This run uses the ASAP7 PDK with modified .lib files. The gates' delay, capacitance and power values were changed, so the results differ from those of the original ASAP7. The other PDK files (.lef, .gds, wire RC) are unchanged.

<file path="src/rtl/acos_fix_iter_pkg.sv">
// Shared constants, types and helpers for the iterative arccos unit.
package acos_fix_iter_pkg;

  localparam int FRAC_DEF = 30;
  localparam int ITER_DEF = 24;
  // Fraction bits of the stored constants below; narrower datapaths shift them down.
  localparam int TBL_FRAC = 30;

  localparam logic [31:0] PI_F   = 32'h40490fdb;
  localparam logic [31:0] PI_2_F = 32'h3fc90fdb;
  localparam logic [31:0] QNAN_F = 32'h7fc00000;
  localparam logic [31:0] ONE_F  = 32'h3f800000;

  // pi and pi/2 in Q2.TBL_FRAC
  localparam logic [31:0] PI_FIX   = 32'hc90fdaa2;
  localparam logic [31:0] PI_2_FIX = 32'h6487ed51;

  typedef enum logic [2:0] {
    S_IDLE,
    S_UNPACK,
    S_SQRT,
    S_CORDIC,
    S_PACK,
    S_DONE
  } state_t;

  // Operands resolved without the iterative path.
  typedef struct packed {
    logic        hit;
    logic        err;
    logic [31:0] val;
  } special_t;

  // atan(2^-i) in Q2.TBL_FRAC, truncated.
  function automatic logic [31:0] atan_q30(input int i);
    logic [31:0] v;
    case (i)
      0:  v = 32'h3243f6a8;
      1:  v = 32'h1dac6705;
      2:  v = 32'h0fadbafc;
      3:  v = 32'h07f56ea6;
      4:  v = 32'h03feab76;
      5:  v = 32'h01ffd55b;
      6:  v = 32'h00fffaaa;
      7:  v = 32'h007fff55;
      8:  v = 32'h003fffea;
      9:  v = 32'h001ffffd;
      default: v = (i < 30) ? ((32'h1 << (30 - i)) - 32'h1) : 32'h0;
    endcase
    return v;
  endfunction

  // Classify the operand: exact +/-1, zeros/denormals, and out-of-domain values.
  function automatic special_t classify(input logic [31:0] v);
    special_t s;
    s = '0;
    if (v[30:23] == 8'hff) begin
      s.hit = 1'b1;
      s.err = 1'b1;
      s.val = QNAN_F;
    end else if (v[30:0] == ONE_F[30:0]) begin
      s.hit = 1'b1;
      s.val = v[31] ? PI_F : 32'h0;
    end else if (v[30:23] == 8'h00) begin
      s.hit = 1'b1;
      s.val = PI_2_F;
    end else if (v[30:23] >= 8'd127) begin
      s.hit = 1'b1;
      s.err = 1'b1;
      s.val = QNAN_F;
    end
    return s;
  endfunction

endpackage

</file>
<file path="src/rtl/acos_fix_iter_isqrt.sv">
// Bit-serial non-restoring integer square root, one root bit per cycle.
// The first bit is resolved on the load edge, so done follows start by N edges.
module isqrt_iter #(
  parameter int N = 31
) (
  input  logic            clk,
  input  logic            rst,
  input  logic            start,
  input  logic [2*N-1:0]  rad,
  output logic            done,
  output logic [N-1:0]    root
);
  localparam int RW = 2 * N + 2;
  localparam int CW = $clog2(N) + 1;

  logic [2*N-1:0]        rad_r;
  logic signed [RW-1:0]  rem_r;
  logic [N-1:0]          q_r;
  logic [CW-1:0]         cnt;
  logic                  run;

  logic signed [RW-1:0]  rem_in, rem_nx, tq;
  logic [N-1:0]          q_in, q_nx;
  logic [1:0]            d2;

  // One non-restoring step; on load it starts from a zero remainder/root.
  always_comb begin
    rem_in = start ? '0 : rem_r;
    q_in   = start ? '0 : q_r;
    d2     = start ? rad[2*N-1:2*N-2] : rad_r[2*N-1:2*N-2];
    rem_nx = (rem_in <<< 2) | RW'(d2);
    if (!rem_in[RW-1]) begin
      tq     = RW'({q_in, 2'b01});
      rem_nx = rem_nx - tq;
    end else begin
      tq     = RW'({q_in, 2'b11});
      rem_nx = rem_nx + tq;
    end
    q_nx = N'({q_in, ~rem_nx[RW-1]});
  end

  // Iteration state and done pulse.
  always_ff @(posedge clk or negedge rst) begin
    if (!rst) begin
      rad_r <= '0;
      rem_r <= '0;
      q_r   <= '0;
      cnt   <= '0;
      run   <= 1'b0;
      done  <= 1'b0;
    end else begin
      done <= 1'b0;
      if (start) begin
        rem_r <= rem_nx;
        q_r   <= q_nx;
        rad_r <= rad << 2;
        cnt   <= CW'(1);
        run   <= 1'b1;
      end else if (run) begin
        rem_r <= rem_nx;
        q_r   <= q_nx;
        rad_r <= rad_r << 2;
        cnt   <= cnt + CW'(1);
        if (cnt == CW'(N - 1)) begin
          run  <= 1'b0;
          done <= 1'b1;
        end
      end
    end
  end

  assign root = q_r;

endmodule

</file>
<file path="src/rtl/acos_fix_iter.sv">
// Iterative arccos of an IEEE-754 single: unpack to Q2.FRAC, sqrt(1-x^2),
// CORDIC vectoring atan2(sqrt, |x|), mirror for negative x, pack to single.
module acos_fix_iter
  import acos_fix_iter_pkg::*;
#(
  parameter int FRAC = FRAC_DEF,
  parameter int ITER = ITER_DEF
) (
  input  logic        clk,
  input  logic        rst,
  input  logic        start,
  input  logic [31:0] x,
  output logic        busy,
  output logic        done,
  output logic [31:0] theta,
  output logic        err
);
  localparam int W    = FRAC + 3;
  localparam int N    = FRAC + 1;
  localparam int RADW = 2 * N;
  localparam int CW   = $clog2(ITER) + 1;
  localparam logic signed [W-1:0] PI_W = W'(PI_FIX >> (TBL_FRAC - FRAC));

  state_t state, state_nx;

  logic [31:0]          x_r;
  logic                 sign_r;
  logic [W-1:0]         m_r;
  special_t             spec, spec_r;
  logic signed [W-1:0]  cx, cy, cz;
  logic [CW-1:0]        it;

  logic                 accept;
  logic [7:0]           sh;
  logic [W-1:0]         m_comb;
  logic [RADW-1:0]      rad;
  logic                 sq_start, sq_done;
  logic [N-1:0]         sq_root;

  logic signed [W-1:0]  xs, ys, atan_w, cx_nx, cy_nx, cz_nx;
  logic signed [W-1:0]  a_s;
  logic [W-1:0]         a, norm;
  int                   p;
  logic [31:0]          pack_f;

  assign accept = start && (state == S_IDLE || state == S_DONE);
  assign busy   = (state != S_IDLE) && (state != S_DONE);
  assign done   = (state == S_DONE);

  // State register.
  always_ff @(posedge clk or negedge rst) begin
    if (!rst) state <= S_IDLE;
    else      state <= state_nx;
  end

  // Next state; specials ride through PACK with their precomputed result.
  always_comb begin
    state_nx = state;
    case (state)
      S_IDLE, S_DONE: state_nx = accept ? S_UNPACK : S_IDLE;
      S_UNPACK:       state_nx = spec.hit ? S_PACK : S_SQRT;
      S_SQRT:         if (sq_done) state_nx = S_CORDIC;
      S_CORDIC:       if (it == CW'(ITER - 1)) state_nx = S_PACK;
      S_PACK:         state_nx = S_DONE;
      default:        state_nx = S_IDLE;
    endcase
  end

  // Unpack: special classification, |x| in Q2.FRAC (truncated), radicand 1-m^2.
  always_comb begin
    spec   = classify(x_r);
    sh     = 8'd127 - x_r[30:23];
    m_comb = W'((64'({1'b1, x_r[22:0]}) << FRAC) >> (32'd23 + 32'(sh)));
    rad    = (RADW'(1) << (2 * FRAC)) - RADW'(m_comb) * RADW'(m_comb);
  end

  assign sq_start = (state == S_UNPACK) && !spec.hit;

  isqrt_iter #(.N(N)) u_sqrt (
    .clk   (clk),
    .rst   (rst),
    .start (sq_start),
    .rad   (rad),
    .done  (sq_done),
    .root  (sq_root)
  );

  // One vectoring micro-rotation driving Y toward zero, accumulating angle in Z.
  always_comb begin
    xs     = cx >>> it;
    ys     = cy >>> it;
    atan_w = W'(atan_q30(int'(it)) >> (TBL_FRAC - FRAC));
    if (!cy[W-1]) begin
      cx_nx = cx + ys;
      cy_nx = cy - xs;
      cz_nx = cz + atan_w;
    end else begin
      cx_nx = cx - ys;
      cy_nx = cy + xs;
      cz_nx = cz - atan_w;
    end
  end

  // Pack: mirror for negative x, leading-one detect, truncate to 23 mantissa bits.
  always_comb begin
    a_s = sign_r ? (PI_W - cz) : cz;
    a   = a_s[W-1] ? '0 : a_s;
    p   = 0;
    for (int i = 0; i < W; i++) begin
      if (a[i]) p = i;
    end
    norm   = a << (W - 1 - p);
    pack_f = {1'b0, 8'(p + 127 - FRAC), 23'(norm >> (W - 24))};
    if (a == '0)  pack_f = 32'h0;
    if (spec_r.hit) pack_f = spec_r.val;
  end

  // Operand capture, CORDIC registers and result registers.
  always_ff @(posedge clk or negedge rst) begin
    if (!rst) begin
      x_r    <= '0;
      sign_r <= 1'b0;
      m_r    <= '0;
      spec_r <= '0;
      cx     <= '0;
      cy     <= '0;
      cz     <= '0;
      it     <= '0;
      theta  <= '0;
      err    <= 1'b0;
    end else begin
      if (accept) x_r <= x;
      if (state == S_UNPACK) begin
        spec_r <= spec;
        sign_r <= x_r[31];
        m_r    <= m_comb;
      end
      if (state == S_SQRT && sq_done) begin
        cx <= m_r;
        cy <= W'(sq_root);
        cz <= '0;
        it <= '0;
      end
      if (state == S_CORDIC) begin
        cx <= cx_nx;
        cy <= cy_nx;
        cz <= cz_nx;
        it <= it + CW'(1);
      end
      if (state == S_PACK) begin
        theta <= pack_f;
        err   <= spec_r.err;
      end
    end
  end

endmodule

</file>
<file path="config.mk">
export PLATFORM = asap7
export DESIGN_NAME = acos_fix_iter
export DESIGN_NICKNAME = d
export VERILOG_FILES = /design/src/rtl/acos_fix_iter_pkg.sv /design/src/rtl/acos_fix_iter_isqrt.sv /design/src/rtl/acos_fix_iter.sv
export SDC_FILE = /design/constraint.sdc
export NUM_CORES = 2
export LEC_CHECK = 0
export BUFFER_PORTS_ARGS = -buffer_cell BUFx4_ASAP7_75t_R
export CORE_ASPECT_RATIO = 0.7
export CORE_UTILIZATION = 61
export CORNER = TC
export CTS_CLUSTER_SIZE = 12
export DETAILED_ROUTE_END_ITERATION = 8
export PLACE_DENSITY = 0.81
export SYNTH_ARGS = -nofsm -noshare
export SYNTH_HDL_FRONTEND = slang
export SYNTH_SLANG_ARGS = --single-unit
export TC_NLDM_LIB_FILES = /design/modified/asap7sc7p5t_AO_RVT_TT_nldm_211120.lib /design/modified/asap7sc7p5t_INVBUF_RVT_TT_nldm_220122.lib /design/modified/asap7sc7p5t_OA_RVT_TT_nldm_211120.lib /design/modified/asap7sc7p5t_SIMPLE_RVT_TT_nldm_211120.lib /design/modified/asap7sc7p5t_SEQ_RVT_TT_nldm_220123.lib
</file>
<file path="constraint.sdc">
# times in ps, capacitances in fF
create_clock -name clk -period 4860 [get_ports clk]
set_input_delay 972 -clock clk [delete_from_list [all_inputs] [get_ports clk]]
set_output_delay 972 -clock clk [all_outputs]
set_load 0.5 [all_outputs]
</file>
<file path="asap7_excerpts/config.mk">
# Excerpt of asap7/config.mk
# A value set with ?= is a default, which the design's own settings replace.
export DONT_USE_CELLS          = *x1p*_ASAP7* *xp*_ASAP7*
export DONT_USE_CELLS          += SDF* ICG*
export IO_PLACER_H             ?= M4
export IO_PLACER_V             ?= M5
export PLACE_DENSITY ?= 0.60
export MIN_ROUTING_LAYER       ?= M2
export MIN_CLK_ROUTING_LAYER   ?= M4
export MAX_ROUTING_LAYER       ?= M7
</file>
<file path="asap7_excerpts/tech.lef">
# Excerpt of asap7/lef/asap7_tech_1x_201209.lef
LAYER M1
  TYPE ROUTING ;
  DIRECTION VERTICAL ;
  PITCH 0.036 ;
  WIDTH 0.018 ;
END M1
LAYER M2
  TYPE ROUTING ;
  DIRECTION HORIZONTAL ;
  WIDTH 0.018 ;
  PITCH 0.045 0.036 ;
END M2
LAYER M3
  TYPE ROUTING ;
  DIRECTION VERTICAL ;
  PITCH 0.036 ;
  WIDTH 0.018 ;
END M3
LAYER M4
  TYPE ROUTING ;
  DIRECTION HORIZONTAL ;
  PITCH 0.048 ;
  WIDTH 0.024 ;
END M4
LAYER M5
  TYPE ROUTING ;
  DIRECTION VERTICAL ;
  PITCH 0.048 ;
  WIDTH 0.024 ;
END M5
LAYER M6
  TYPE ROUTING ;
  DIRECTION HORIZONTAL ;
  PITCH 0.064 ;
  WIDTH 0.032 ;
END M6
LAYER M7
  TYPE ROUTING ;
  DIRECTION VERTICAL ;
  PITCH 0.064 ;
  WIDTH 0.032 ;
  TYPE ROUTING ;
  DIRECTION VERTICAL ;
END M7
# Excerpt of asap7/lef/asap7sc7p5t_28_R_1x_220121a.lef
SITE asap7sc7p5t
  CLASS CORE ;
  SIZE 0.054 BY 0.270 ;
END asap7sc7p5t
</file>
<file path="asap7_excerpts/setRC.tcl">
# Excerpt of asap7/setRC.tcl
# kohm/um and fF/um, for estimates until the routed wires are extracted.
set_layer_rc -layer M2 -resistance 4.62311E-02 -capacitance 1.84542E-01
set_layer_rc -layer M3 -resistance 3.63251E-02 -capacitance 1.53955E-01
set_layer_rc -layer M4 -resistance 2.03083E-02 -capacitance 1.89434E-01
set_layer_rc -layer M5 -resistance 1.93005E-02 -capacitance 1.71593E-01
set_layer_rc -layer M6 -resistance 1.18619E-02 -capacitance 1.76146E-01
set_layer_rc -layer M7 -resistance 1.25311E-02 -capacitance 1.47030E-01
set_wire_rc -signal -resistance 3.23151E-02 -capacitance 1.73323E-01
set_wire_rc -clock -resistance 5.13971E-02 -capacitance 1.44549E-01
</file>
<file path="asap7_excerpts/modified/cells.lib">
/* Modified .lib (not the original ASAP7 values) */
/* Excerpt of the modified library that the flow read. Cells: for some kinds of gate, the type with
   the most total area after synthesis. It also covers part of the worst setup path after layout.
   Some of that path's arcs have their delay table, with only the index points near the path's slews
   and loads. Of an arc's conditions, only those that set its delay on the path are kept. Further
   tables are examples, with their first few index points only. All files have the units and
   conditions of the first. Everything else is left out. */
/* /design/modified/asap7sc7p5t_AO_RVT_TT_nldm_211120.lib (modified) */
library (asap7sc7p5t_AO_RVT_TT_nldm_211120) {
  delay_model : table_lookup;
  capacitive_load_unit (1,ff);
  leakage_power_unit : "1pW";
  time_unit : "1ps";
  voltage_unit : "1V";
  nom_voltage : 0.7;
  lu_table_template (delay_template_7x7_x1) {
    variable_1 : input_net_transition;
    variable_2 : total_output_net_capacitance;
  }
  cell (AO21x1_ASAP7_75t_R) {
    area : 0.08748;
    leakage_power () {
      value : 129.826;
    }
    pin (Y) {
      direction : output;
      function : "(A1 * A2) + (B)";
      timing () {
        related_pin : "B";
        timing_sense : positive_unate;
        timing_type : combinational;
        when : "(!A1 * A2)";
        cell_fall (delay_template_7x7_x1) {
          index_1 ("10, 20, 40");
          index_2 ("1.44, 2.88, 5.76");
          values ( \
            "26.1143, 31.5883, 41.6531", \
            "28.7545, 34.2376, 44.3099", \
            "33.3581, 38.9303, 49.0535" \
          );
        }
      }
    }
    pin (A1) {
      direction : input;
      capacitance : 0.45038;
      rise_capacitance : 0.45038;
      fall_capacitance : 0.443458;
    }
    pin (A2) {
      direction : input;
      capacitance : 0.461716;
      rise_capacitance : 0.461716;
      fall_capacitance : 0.461384;
    }
    pin (B) {
      direction : input;
      capacitance : 0.462297;
      rise_capacitance : 0.457253;
      fall_capacitance : 0.462297;
    }
  }
}
/* /design/modified/asap7sc7p5t_INVBUF_RVT_TT_nldm_220122.lib (modified) */
library (asap7sc7p5t_INVBUF_RVT_TT_nldm_211120) {
  lu_table_template (delay_template_7x7_x1) {
    variable_1 : input_net_transition;
    variable_2 : total_output_net_capacitance;
  }
  cell (BUFx2_ASAP7_75t_R) {
    area : 0.0729;
    leakage_power () {
      value : 180.082;
    }
    pin (Y) {
      direction : output;
      function : "A";
      timing () {
        related_pin : "A";
        timing_sense : positive_unate;
        timing_type : combinational;
        cell_rise (delay_template_7x7_x1) {
          index_1 ("5, 10");
          index_2 ("1.44, 2.88");
          values ( \
            "17.1391, 20.4947", \
            "18.9382, 22.2233" \
          );
        }
      }
    }
    pin (A) {
      direction : input;
      capacitance : 0.411395;
      rise_capacitance : 0.411395;
      fall_capacitance : 0.411357;
    }
  }
  cell (INVx1_ASAP7_75t_R) {
    area : 0.04374;
    leakage_power () {
      value : 59.8558;
    }
    pin (Y) {
      direction : output;
      function : "!A";
      timing () {
        related_pin : "A";
        timing_sense : negative_unate;
        timing_type : combinational;
        cell_rise (delay_template_7x7_x1) {
          index_1 ("10, 20, 40");
          index_2 ("0.72, 1.44");
          values ( \
            "11.7441, 15.6815", \
            "15.6508, 20.6126", \
            "21.1814, 27.9431" \
          );
        }
      }
    }
    pin (A) {
      direction : input;
      capacitance : 0.458747;
      rise_capacitance : 0.458747;
      fall_capacitance : 0.458539;
    }
  }
}
/* /design/modified/asap7sc7p5t_OA_RVT_TT_nldm_211120.lib (modified) */
library (asap7sc7p5t_OA_RVT_TT_nldm_211120) {
  lu_table_template (delay_template_7x7_x1) {
    variable_1 : input_net_transition;
    variable_2 : total_output_net_capacitance;
  }
  cell (OA211x2_ASAP7_75t_R) {
    area : 0.11664;
    leakage_power () {
      value : 161.615;
    }
    pin (Y) {
      direction : output;
      function : "(A1 * B * C) + (A2 * B * C)";
    }
    pin (A1) {
      direction : input;
      capacitance : 0.331903;
      rise_capacitance : 0.328524;
      fall_capacitance : 0.331903;
    }
    pin (A2) {
      direction : input;
      capacitance : 0.351497;
      rise_capacitance : 0.351323;
      fall_capacitance : 0.351497;
    }
    pin (B) {
      direction : input;
      capacitance : 0.267792;
      rise_capacitance : 0.267792;
      fall_capacitance : 0.263533;
    }
    pin (C) {
      direction : input;
      capacitance : 0.275029;
      rise_capacitance : 0.275029;
      fall_capacitance : 0.269182;
    }
  }
  cell (OA31x2_ASAP7_75t_R) {
    area : 0.2187;
    pin (Y) {
      direction : output;
      function : "(A1 * B1) + (A2 * B1) + (A3 * B1)";
      timing () {
        related_pin : "A3";
        timing_sense : positive_unate;
        timing_type : combinational;
        cell_rise (delay_template_7x7_x1) {
          index_1 ("10, 20, 40");
          index_2 ("1.44, 2.88, 5.76");
          values ( \
            "35.4001, 40.6545, 49.5146", \
            "39.3908, 44.5932, 53.4543", \
            "47.1188, 52.3701, 61.2408" \
          );
        }
      }
    }
    pin (A1) {
      direction : input;
      capacitance : 0.599594;
      rise_capacitance : 0.588583;
      fall_capacitance : 0.599594;
    }
    pin (A2) {
      direction : input;
      capacitance : 0.602696;
      rise_capacitance : 0.592787;
      fall_capacitance : 0.602696;
    }
    pin (A3) {
      direction : input;
      capacitance : 0.723275;
      rise_capacitance : 0.723275;
      fall_capacitance : 0.722276;
    }
    pin (B1) {
      direction : input;
      capacitance : 0.341224;
      rise_capacitance : 0.341224;
      fall_capacitance : 0.335953;
    }
  }
}
/* /design/modified/asap7sc7p5t_SIMPLE_RVT_TT_nldm_211120.lib (modified) */
library (asap7sc7p5t_SIMPLE_RVT_TT_nldm_211120) {
  lu_table_template (delay_template_7x7_x1) {
    variable_1 : input_net_transition;
    variable_2 : total_output_net_capacitance;
  }
  power_lut_template (power_template_7x7_x1) {
    variable_1 : input_transition_time;
    variable_2 : total_output_net_capacitance;
  }
  cell (AND2x2_ASAP7_75t_R) {
    area : 0.08748;
    leakage_power () {
      value : 292.083;
    }
    pin (Y) {
      direction : output;
      function : "(A * B)";
      timing () {
        related_pin : "B";
        timing_sense : positive_unate;
        timing_type : combinational;
        cell_rise (delay_template_7x7_x1) {
          index_1 ("20, 40");
          index_2 ("1.44, 2.88, 5.76");
          values ( \
            "22.8856, 26.2855, 32.2601", \
            "27.7263, 31.2093, 37.2527" \
          );
        }
      }
    }
    pin (A) {
      direction : input;
      capacitance : 0.44466;
      rise_capacitance : 0.44466;
      fall_capacitance : 0.432495;
    }
    pin (B) {
      direction : input;
      capacitance : 0.484216;
      rise_capacitance : 0.483943;
      fall_capacitance : 0.484216;
    }
  }
  cell (FAx1_ASAP7_75t_R) {
    area : 0.20412;
    leakage_power () {
      value : 205.823;
    }
    pin (CON) {
      direction : output;
      function : "(!A * !B) + (!A * !CI) + (!B * !CI)";
      internal_power () {
        related_pin : "CI";
        when : "(!A * B)";
        rise_power (power_template_7x7_x1) {
          index_1 ("5, 10");
          index_2 ("0.72, 1.44");
          values ( \
            "0.299136, 0.300297", \
            "0.29702, 0.298042" \
          );
        }
      }
    }
    pin (SN) {
      direction : output;
      function : "(A * B * !CI) + (A * !B * CI) + (!A * B * CI) + (!A * !B * !CI)";
      timing () {
        related_pin : "CI";
        timing_sense : positive_unate;
        timing_type : combinational;
        when : "(!A * B)";
        cell_fall (delay_template_7x7_x1) {
          index_1 ("10, 20");
          index_2 ("1.44, 2.88, 5.76");
          values ( \
            "70.9905, 108.235, 182.124", \
            "74.9361, 112.681, 186.375" \
          );
        }
      }
    }
    pin (A) {
      direction : input;
      capacitance : 1.73561;
      rise_capacitance : 1.73213;
      fall_capacitance : 1.73561;
    }
    pin (B) {
      direction : input;
      capacitance : 1.89687;
      rise_capacitance : 1.89607;
      fall_capacitance : 1.89687;
    }
    pin (CI) {
      direction : input;
      capacitance : 1.41974;
      rise_capacitance : 1.41768;
      fall_capacitance : 1.41974;
    }
  }
  cell (NAND2x1_ASAP7_75t_R) {
    area : 0.08748;
    leakage_power () {
      value : 80.2872;
    }
    pin (Y) {
      direction : output;
      function : "(!A) + (!B)";
      timing () {
        related_pin : "B";
        timing_sense : negative_unate;
        timing_type : combinational;
        cell_rise (delay_template_7x7_x1) {
          index_1 ("20, 40");
          index_2 ("0.72, 1.44");
          values ( \
            "11.7114, 14.7663", \
            "15.6428, 19.8108" \
          );
        }
      }
    }
    pin (A) {
      direction : input;
      capacitance : 1.01989;
      rise_capacitance : 1.01989;
      fall_capacitance : 0.98259;
    }
    pin (B) {
      direction : input;
      capacitance : 1.02004;
      rise_capacitance : 1.01851;
      fall_capacitance : 1.02004;
    }
  }
  cell (NOR2x1_ASAP7_75t_R) {
    area : 0.08748;
    leakage_power () {
      value : 135.404;
    }
    pin (Y) {
      direction : output;
      function : "(!A * !B)";
      timing () {
        related_pin : "B";
        timing_sense : negative_unate;
        timing_type : combinational;
        cell_fall (delay_template_7x7_x1) {
          index_1 ("40, 80");
          index_2 ("0.72, 1.44");
          values ( \
            "12.9866, 16.6382", \
            "17.1601, 22.0664" \
          );
        }
      }
    }
    pin (A) {
      direction : input;
      capacitance : 0.730993;
      rise_capacitance : 0.703532;
      fall_capacitance : 0.730993;
    }
    pin (B) {
      direction : input;
      capacitance : 0.742541;
      rise_capacitance : 0.742541;
      fall_capacitance : 0.740738;
    }
  }
  cell (OR3x1_ASAP7_75t_R) {
    area : 0.08748;
    leakage_power () {
      value : 95.8229;
    }
    pin (Y) {
      direction : output;
      function : "(A) + (B) + (C)";
      timing () {
        related_pin : "A";
        timing_sense : positive_unate;
        timing_type : combinational;
        cell_fall (delay_template_7x7_x1) {
          index_1 ("80, 160, 320");
          index_2 ("0.72, 1.44");
          values ( \
            "47.6259, 51.7568", \
            "60.5535, 64.9565", \
            "79.3405, 84.2263" \
          );
        }
      }
    }
    pin (A) {
      direction : input;
      capacitance : 0.408141;
      rise_capacitance : 0.408141;
      fall_capacitance : 0.406694;
    }
    pin (B) {
      direction : input;
      capacitance : 0.381613;
      rise_capacitance : 0.373803;
      fall_capacitance : 0.381613;
    }
    pin (C) {
      direction : input;
      capacitance : 0.38181;
      rise_capacitance : 0.373271;
      fall_capacitance : 0.38181;
    }
  }
  cell (TIEHIx1_ASAP7_75t_R) {
    area : 0.04374;
    leakage_power () {
      value : 1.22757;
    }
    pin (H) {
      direction : output;
      function : "1";
    }
  }
  cell (XNOR2x2_ASAP7_75t_R) {
    area : 0.16038;
    leakage_power () {
      value : 347.709;
    }
    pin (Y) {
      direction : output;
      function : "(A * B) + (!A * !B)";
      timing () {
        related_pin : "A";
        timing_sense : positive_unate;
        timing_type : combinational;
        when : "B";
        cell_rise (delay_template_7x7_x1) {
          index_1 ("5, 10, 20");
          index_2 ("1.44, 2.88, 5.76");
          values ( \
            "16.9815, 19.8474, 24.769", \
            "17.8769, 20.7424, 25.665", \
            "19.6202, 22.4762, 27.3805" \
          );
        }
      }
      internal_power () {
        related_pin : "B";
        when : "!A";
        rise_power (power_template_7x7_x1) {
          index_1 ("5, 10");
          index_2 ("1.44, 2.88");
          values ( \
            "0.842269, 0.85575", \
            "0.835459, 0.848381" \
          );
        }
      }
    }
    pin (A) {
      direction : input;
      capacitance : 1.03101;
      rise_capacitance : 1.0265;
      fall_capacitance : 1.03101;
    }
    pin (B) {
      direction : input;
      capacitance : 0.996769;
      rise_capacitance : 0.996769;
      fall_capacitance : 0.885916;
    }
  }
}
/* /design/modified/asap7sc7p5t_SEQ_RVT_TT_nldm_220123.lib (modified) */
library (asap7sc7p5t_SEQ_RVT_TT_nldm_220123) {
  lu_table_template (delay_template_7x7) {
    variable_1 : input_net_transition;
    variable_2 : total_output_net_capacitance;
  }
  power_lut_template (passive_power_template_7x1) {
    variable_1 : input_transition_time;
  }
  cell (DFFASRHQNx1_ASAP7_75t_R) {
    area : 0.37908;
    leakage_power () {
      value : 507.857;
    }
    pin (QN) {
      direction : output;
      function : "IQN";
      timing () {
        related_pin : "CLK";
        timing_sense : non_unate;
        timing_type : rising_edge;
        cell_rise (delay_template_7x7) {
          index_1 ("10, 20");
          index_2 ("11.52, 23.04, 46.08");
          values ( \
            "83.0424, 119.385, 191.299", \
            "85.7118, 121.931, 194.086" \
          );
        }
      }
    }
    pin (CLK) {
      direction : input;
      capacitance : 0.351803;
      rise_capacitance : 0.351803;
      fall_capacitance : 0.350433;
      internal_power () {
        when : "(!D * !RESETN * !SETN * !QN)";
        rise_power (passive_power_template_7x1) {
          index_1 ("5, 10");
          values ( \
            "0.37649, 0.372392" \
          );
        }
      }
    }
    pin (D) {
      direction : input;
      capacitance : 0.426876;
      rise_capacitance : 0.426876;
      fall_capacitance : 0.424654;
    }
    pin (RESETN) {
      direction : input;
      capacitance : 0.56224;
      rise_capacitance : 0.56224;
      fall_capacitance : 0.560366;
    }
    pin (SETN) {
      direction : input;
      capacitance : 0.820382;
      rise_capacitance : 0.818702;
      fall_capacitance : 0.820382;
    }
    ff (IQN,IQNN) {
      clear : "!SETN";
      clocked_on : "CLK";
      next_state : "!D";
      preset : "!RESETN";
    }
  }
}
</file>
(results with the modified .lib)
## The excerpt's cells in the synthesized netlist

Cells by type:

| library cell | count | area of all instances (um2) |
|---|---|---|
| DFFASRHQNx1 | 370 | 140.260 |
| FAx1 | 620 | 126.554 |
| XNOR2x2 | 602 | 96.549 |
| NAND2x1 | 724 | 63.336 |
| AO21x1 | 675 | 59.049 |
| BUFx2 | 770 | 56.133 |
| INVx1 | 1225 | 53.582 |
| AND2x2 | 478 | 41.815 |
| OA211x2 | 322 | 37.558 |
| OR3x1 | 349 | 30.531 |
| NOR2x1 | 319 | 27.906 |
| OA31x2 | 16 | 3.499 |
| TIEHIx1 | 1 | 0.044 |
| types not in the excerpt (33) | 2136 | 257.293 |
| all cells | 8607 | 994.108 |

## Worst setup path after layout, arc by arc

With extracted wires. A load is pins plus wire; the timer also models wire resistance, so a delay can differ from the table's value at that load.

| launch | value |
|---|---|
| kind | register to register |
| launch clock arrival | 85.7 ps |

Arc by arc:

| library cell | pins | edges | wire delay to the input (ps) | slew at the input (ps) | output load (fF) | arc delay (ps) | arrival at the output (ps) |
|---|---|---|---|---|---|---|---|
| DFFASRHQNx1 | CLK -> QN | rise -> rise | 0.0 | 11.0 | 30.85 | 139.5 | 225.1 |
| INVx1 | A -> Y | rise -> fall | 6.4 | 235.0 | 7.56 | 113.5 | 345.0 |
| OR3x1 | A -> Y | fall -> fall | 0.5 | 141.3 | 0.87 | 58.4 | 403.9 |
| OAI21x1 | B -> Y | fall -> rise | 0.0 | 17.5 | 1.38 | 15.2 | 419.1 |
| NOR2x1 | B -> Y | rise -> fall | 0.1 | 66.5 | 0.57 | 14.8 | 434.0 |
| AO21x1 | B -> Y | fall -> fall | 0.0 | 30.6 | 4.31 | 41.4 | 475.4 |
| NAND2x1 | B -> Y | fall -> rise | 0.7 | 38.5 | 0.45 | 13.8 | 489.9 |
| OA21x2 | B -> Y | rise -> rise | 0.0 | 27.1 | 16.23 | 75.0 | 565.0 |
| OA21x2 | A2 -> Y | rise -> rise | 1.3 | 110.2 | 20.73 | 106.4 | 672.7 |
| NAND2x1 | B -> Y | rise -> fall | 8.3 | 140.0 | 7.00 | 50.9 | 731.9 |
| OR2x2 | B -> Y | fall -> fall | 0.4 | 66.8 | 1.54 | 43.0 | 775.3 |
| FAx1 | CI -> SN | fall -> fall | 0.1 | 15.5 | 3.40 | 122.1 | 897.5 |
| (+40 left out) | -- | -- | -- | -- | -- | -- | -- |
| AOI21x1 | A2 -> Y | fall -> rise | 0.1 | 12.6 | 1.53 | 16.1 | 2501.9 |
| OA21x2 | A1 -> Y | rise -> rise | 0.1 | 24.9 | 1.66 | 37.2 | 2539.2 |
| OA21x2 | A1 -> Y | rise -> rise | 0.1 | 17.8 | 2.28 | 36.4 | 2575.7 |
| OA21x2 | A1 -> Y | rise -> rise | 0.3 | 21.4 | 3.15 | 40.6 | 2616.6 |
| OA31x2 | A3 -> Y | rise -> rise | 0.6 | 27.2 | 1.95 | 43.9 | 2661.1 |
| OAI22x1 | B1 -> Y | rise -> fall | 0.3 | 21.2 | 2.74 | 25.9 | 2687.3 |
| NAND2x1 | A -> Y | fall -> rise | 0.3 | 69.7 | 1.80 | 30.3 | 2717.8 |
| AND2x2 | B -> Y | rise -> rise | 0.2 | 31.8 | 2.54 | 28.3 | 2746.3 |
| NAND2x1 | A -> Y | rise -> fall | 0.3 | 16.2 | 0.73 | 8.8 | 2755.3 |
| AO21x1 | A2 -> Y | fall -> fall | 0.1 | 8.5 | 0.40 | 19.3 | 2774.7 |
| OA211x2 | C -> Y | fall -> fall | 0.0 | 10.3 | 0.68 | 49.0 | 2823.7 |
| INVx1 | A -> Y | fall -> rise | 0.1 | 19.5 | 0.62 | 14.8 | 2838.6 |

| end of the path | value |
|---|---|
| arrival time | 2838.7 ps |
| data required time | 4927.5 ps |
| setup slack | 2088.8 ps |

(results with the modified .lib)
==> flow_metrics.py <==
metrics = {
    "status": {
        "status": "complete, no violations",
    },
    "yosys": {
        "netlist.area_leader.share_pct": 14.11,
        "yosys.area_share.xor_xnor_pct": 13.85,
        "synth_area_leaders": "DFFASRHQNx1, FAx1, XNOR2x2",
        "synth_simple_gate_area_share_pct": 23.71,
        "synthesis.area_um2": 994.1,
        "synth_comb_area_leader": "simple AND/OR/NAND/NOR gates",
        "synth_fa_ha_area_share_pct": 15.05,
        "syn_area_per_cell_um2": 0.1155,
        "netlist_top_cells_count": "INVx1, BUFx2, NAND2x1, AO21x1, FAx1",
        "synth-seq-cells": 370,
        "synth_ff_type": "DFFASRHQNx1",
        "synth_area_leader_cell": "DFFASRHQNx1",
        "synth_warnings": 1,
        "async_flop_share_pct": 100.0,
        "yosysUniqueCellTypes": 46,
        "synth_compound_area_share_pct": 22.16,
        "ys_seq_area_share_pct": 14.11,
        "synth_cells": 8607,
        "yosysMostFrequentCell": "INVx1",
    },
    "cts": {
        "postCtsHoldBufs": 0,
        "h-tree-depth": 2,
        "clk_latency_ps": 89,
        "numCtsBuffers": 37,
        "cts_tree": "done",
        "cts_resized": 0,
        "clk_root_buffer_cell": "BUFx16f",
        "clock_sinks": 370,
        "post-cts-setup-buffers": 0,
        "clkTransAtPathRegs_ps": 13,
        "clockBufferDepth": 3,
    },
    "setup_path": {
        "r2r_start": "x_r[24]",
        "cp.required_ps": 4927,
        "slowest_stage": "FAx1",
        "crit_type": "flop to flop",
        "cp-start-kind": "flop",
        "crit_path_max_fanout": 45,
        "cp-end-kind": "flop",
        "startpoint": "x_r[24]",
        "arrival_ps": 2839,
        "cpMostUsedCell": "OA21x2",
        "crit_path_max_incr_delay_ps": 161,
    },
    "route": {
        "drt_iter0_drc": 2495,
        "drt-total-wl_mm": 23.23,
        "first_pass_iters": 6,
        "ant_nets": 0,
        "drc": 0,
        "vias_per_cell": 8.671,
        "wl_per_cell_um": 2.675,
        "vias": 75270,
    },
    "floorplanning": {
        "rows": 124,
        "io_pins": 70,
        "die_area_um2": 1798,
        "dieWidth_um": 50.25,
        "start_util_pct": 61.57,
        "core_um2": 1614,
        "fp.dieH_um": 35.78,
    },
    "worst_hold_path": {
        "hold_start": "u_sqrt.rad_r[56]",
        "hp-class": "flop to flop",
    },
    "timing": {
        "rsz0062_at_grt": "no",
        "fmax_ghz": 0.3609,
        "tns_ps": 0,
        "finalSetupViolations": 0,
        "skew_ps": 10.37,
        "post-route-min-period_ps": 2771,
        "final-hold-violation-count": 0,
        "finalCritPeriodShare_pct": 57.02,
        "relSlewSlack_pct": 15.20,
        "tightestPinTransition_ps": 271.4,
        "drv_slew": 0,
    },
    "layout": {
        "fin_nets": 9021,
        "drive_gt1_share_pct": 32.50,
        "num_antenna_cells": 0,
        "fill_cells": 7988,
        "syn_to_final_growth_pct": -0.1657,
    },
    "global_routing": {
        "grt_first_pass_wirelength_mm": 35.59,
        "gr-usage-m3_pct": 27.32,
        "grt_usage_pct": 15.15,
        "m4_usage_pct": 6.729,
        "grt_most_used_layer": "M2",
        "grt.m2_usage_pct": 39.26,
        "grt_pass1_vias": 65440,
        "grt_start_max_net_pins": 116,
        "grt.overflow.total": 0,
    },
    "run": {
        "maxCapViolCount": 0,
    },
    "placement": {
        "port_buffers": 68,
        "dp_hpwl_mm": 17.99,
        "globalplace.congestion": 0.6562,
    },
}
## cell usage in the layout (no fill, tap or decap), types with 48 or more instances in the layout
cell,netlist,final
OR3x1,349,349
OA21x2,333,333
XOR2x2,254,254
AOI21x1,78,78
AND4x1,75,75
NOR2x1,319,319
OAI22x1,69,69
AND3x1,284,284
FAx1,620,620
OA211x2,322,322
AO21x1,675,674
TIEHIx1,1,370
DFFASRHQNx1,370,370
OAI21x1,133,133
OA22x2,51,51
XNOR2x2,602,602
INVx1,1225,1219
OR2x2,252,252
MAJx2,176,176
AO221x1,80,80
AO32x1,48,48
BUFx4,0,67
NAND2x1,724,724
BUFx3,3,51
AND2x2,478,478
OR4x1,61,61
## state kept, by name (all words and copies together), names as in the netlist, 30 cells and up
register and cells:
u_sqrt.rad_r 59, x_r 32, u_sqrt.root 31, cz 33, cx 33, cy 33
theta 30, m_r 31, u_sqrt.rem_r 63
## layer usage
| metal | vias to the layer above | wire length, µm |
|---|---|---|
| M1 | 25850 | - |
| M5 | 34 | 299 |
| M4 | 419 | 4881 |
| M3 | 7601 | 10240 |
| M7 | - | 0 |
| M6 | 0 | 34 |
| M2 | 41370 | 7771 |
## cells by family (layout without fill, tap and decap cells)
group                      count (synthesis)  in the layout
other                                      2            371
and+or+nand+nor                         2624           2624
adders and majority gates                796            796
xor gates and xnor gates                 858            858
buffers and inverters                   2002           1396
AOI/OAI and AO/OA                       1955           1955
DFF                                      370            370
## worst paths after layout
path / to / slack [ps] / cells past startpoint
max: u_sqrt.rem_r[55] / 2089 / 60
min: u_sqrt.rad_r[56] / 49 / 1
max reg2reg: u_sqrt.rem_r[55] / 2089 / 60
min reg2reg: u_sqrt.rad_r[56] / 49 / 1
max in group asynchronous: x_r[21] / 3680 / 3
min in group asynchronous: u_sqrt.rem_r[48] / 905 / 1
## cell type report
class / count / area, µm² / share of cell area, %
clock buffers: 39 / 16.11 / 1.623
clock inverters: 4 / 1.035 / 0.1043
inverters: 1225 / 53.70 / 5.411
multi-input cells: 6233 / 743.3 / 74.89
flip-flops and latches: 370 / 140.3 / 14.13
well taps: 311 / 9.069 / 0.9138
tie cells: 371 / 16.23 / 1.635
repair buffers: 128 / 12.79 / 1.288
## through the flow
step                      util [%]  setup slack (ps)  instance area [µm²]  hold slack (ps)  cells
after global routing         61.47              1983                992.5            50.66   8681
after global placement       60.41              2170                975.3            48.30   8638
after floorplan                  -              2495                 1010            43.11   8976
after detailed placement     60.41              2134                975.3            48.77   8638
after CTS                    61.47              2121                992.5            49.52   8681
final                        61.47              2089                992.5            49.26   8681
## critical path, delay by kind of cell (launching register included)
kind	cells	cell delay, ps
AOI/OAI and AO/OA	34	1211
buffers and inverters	7	305
xor gates and xnor gates	1	30
adders and majority gates	8	737
and+or+nand+nor	10	299
DFF	1	139
Power is not shown: default switching activity piles up to over one toggle a cycle in this logic, so the estimate is an artifact.
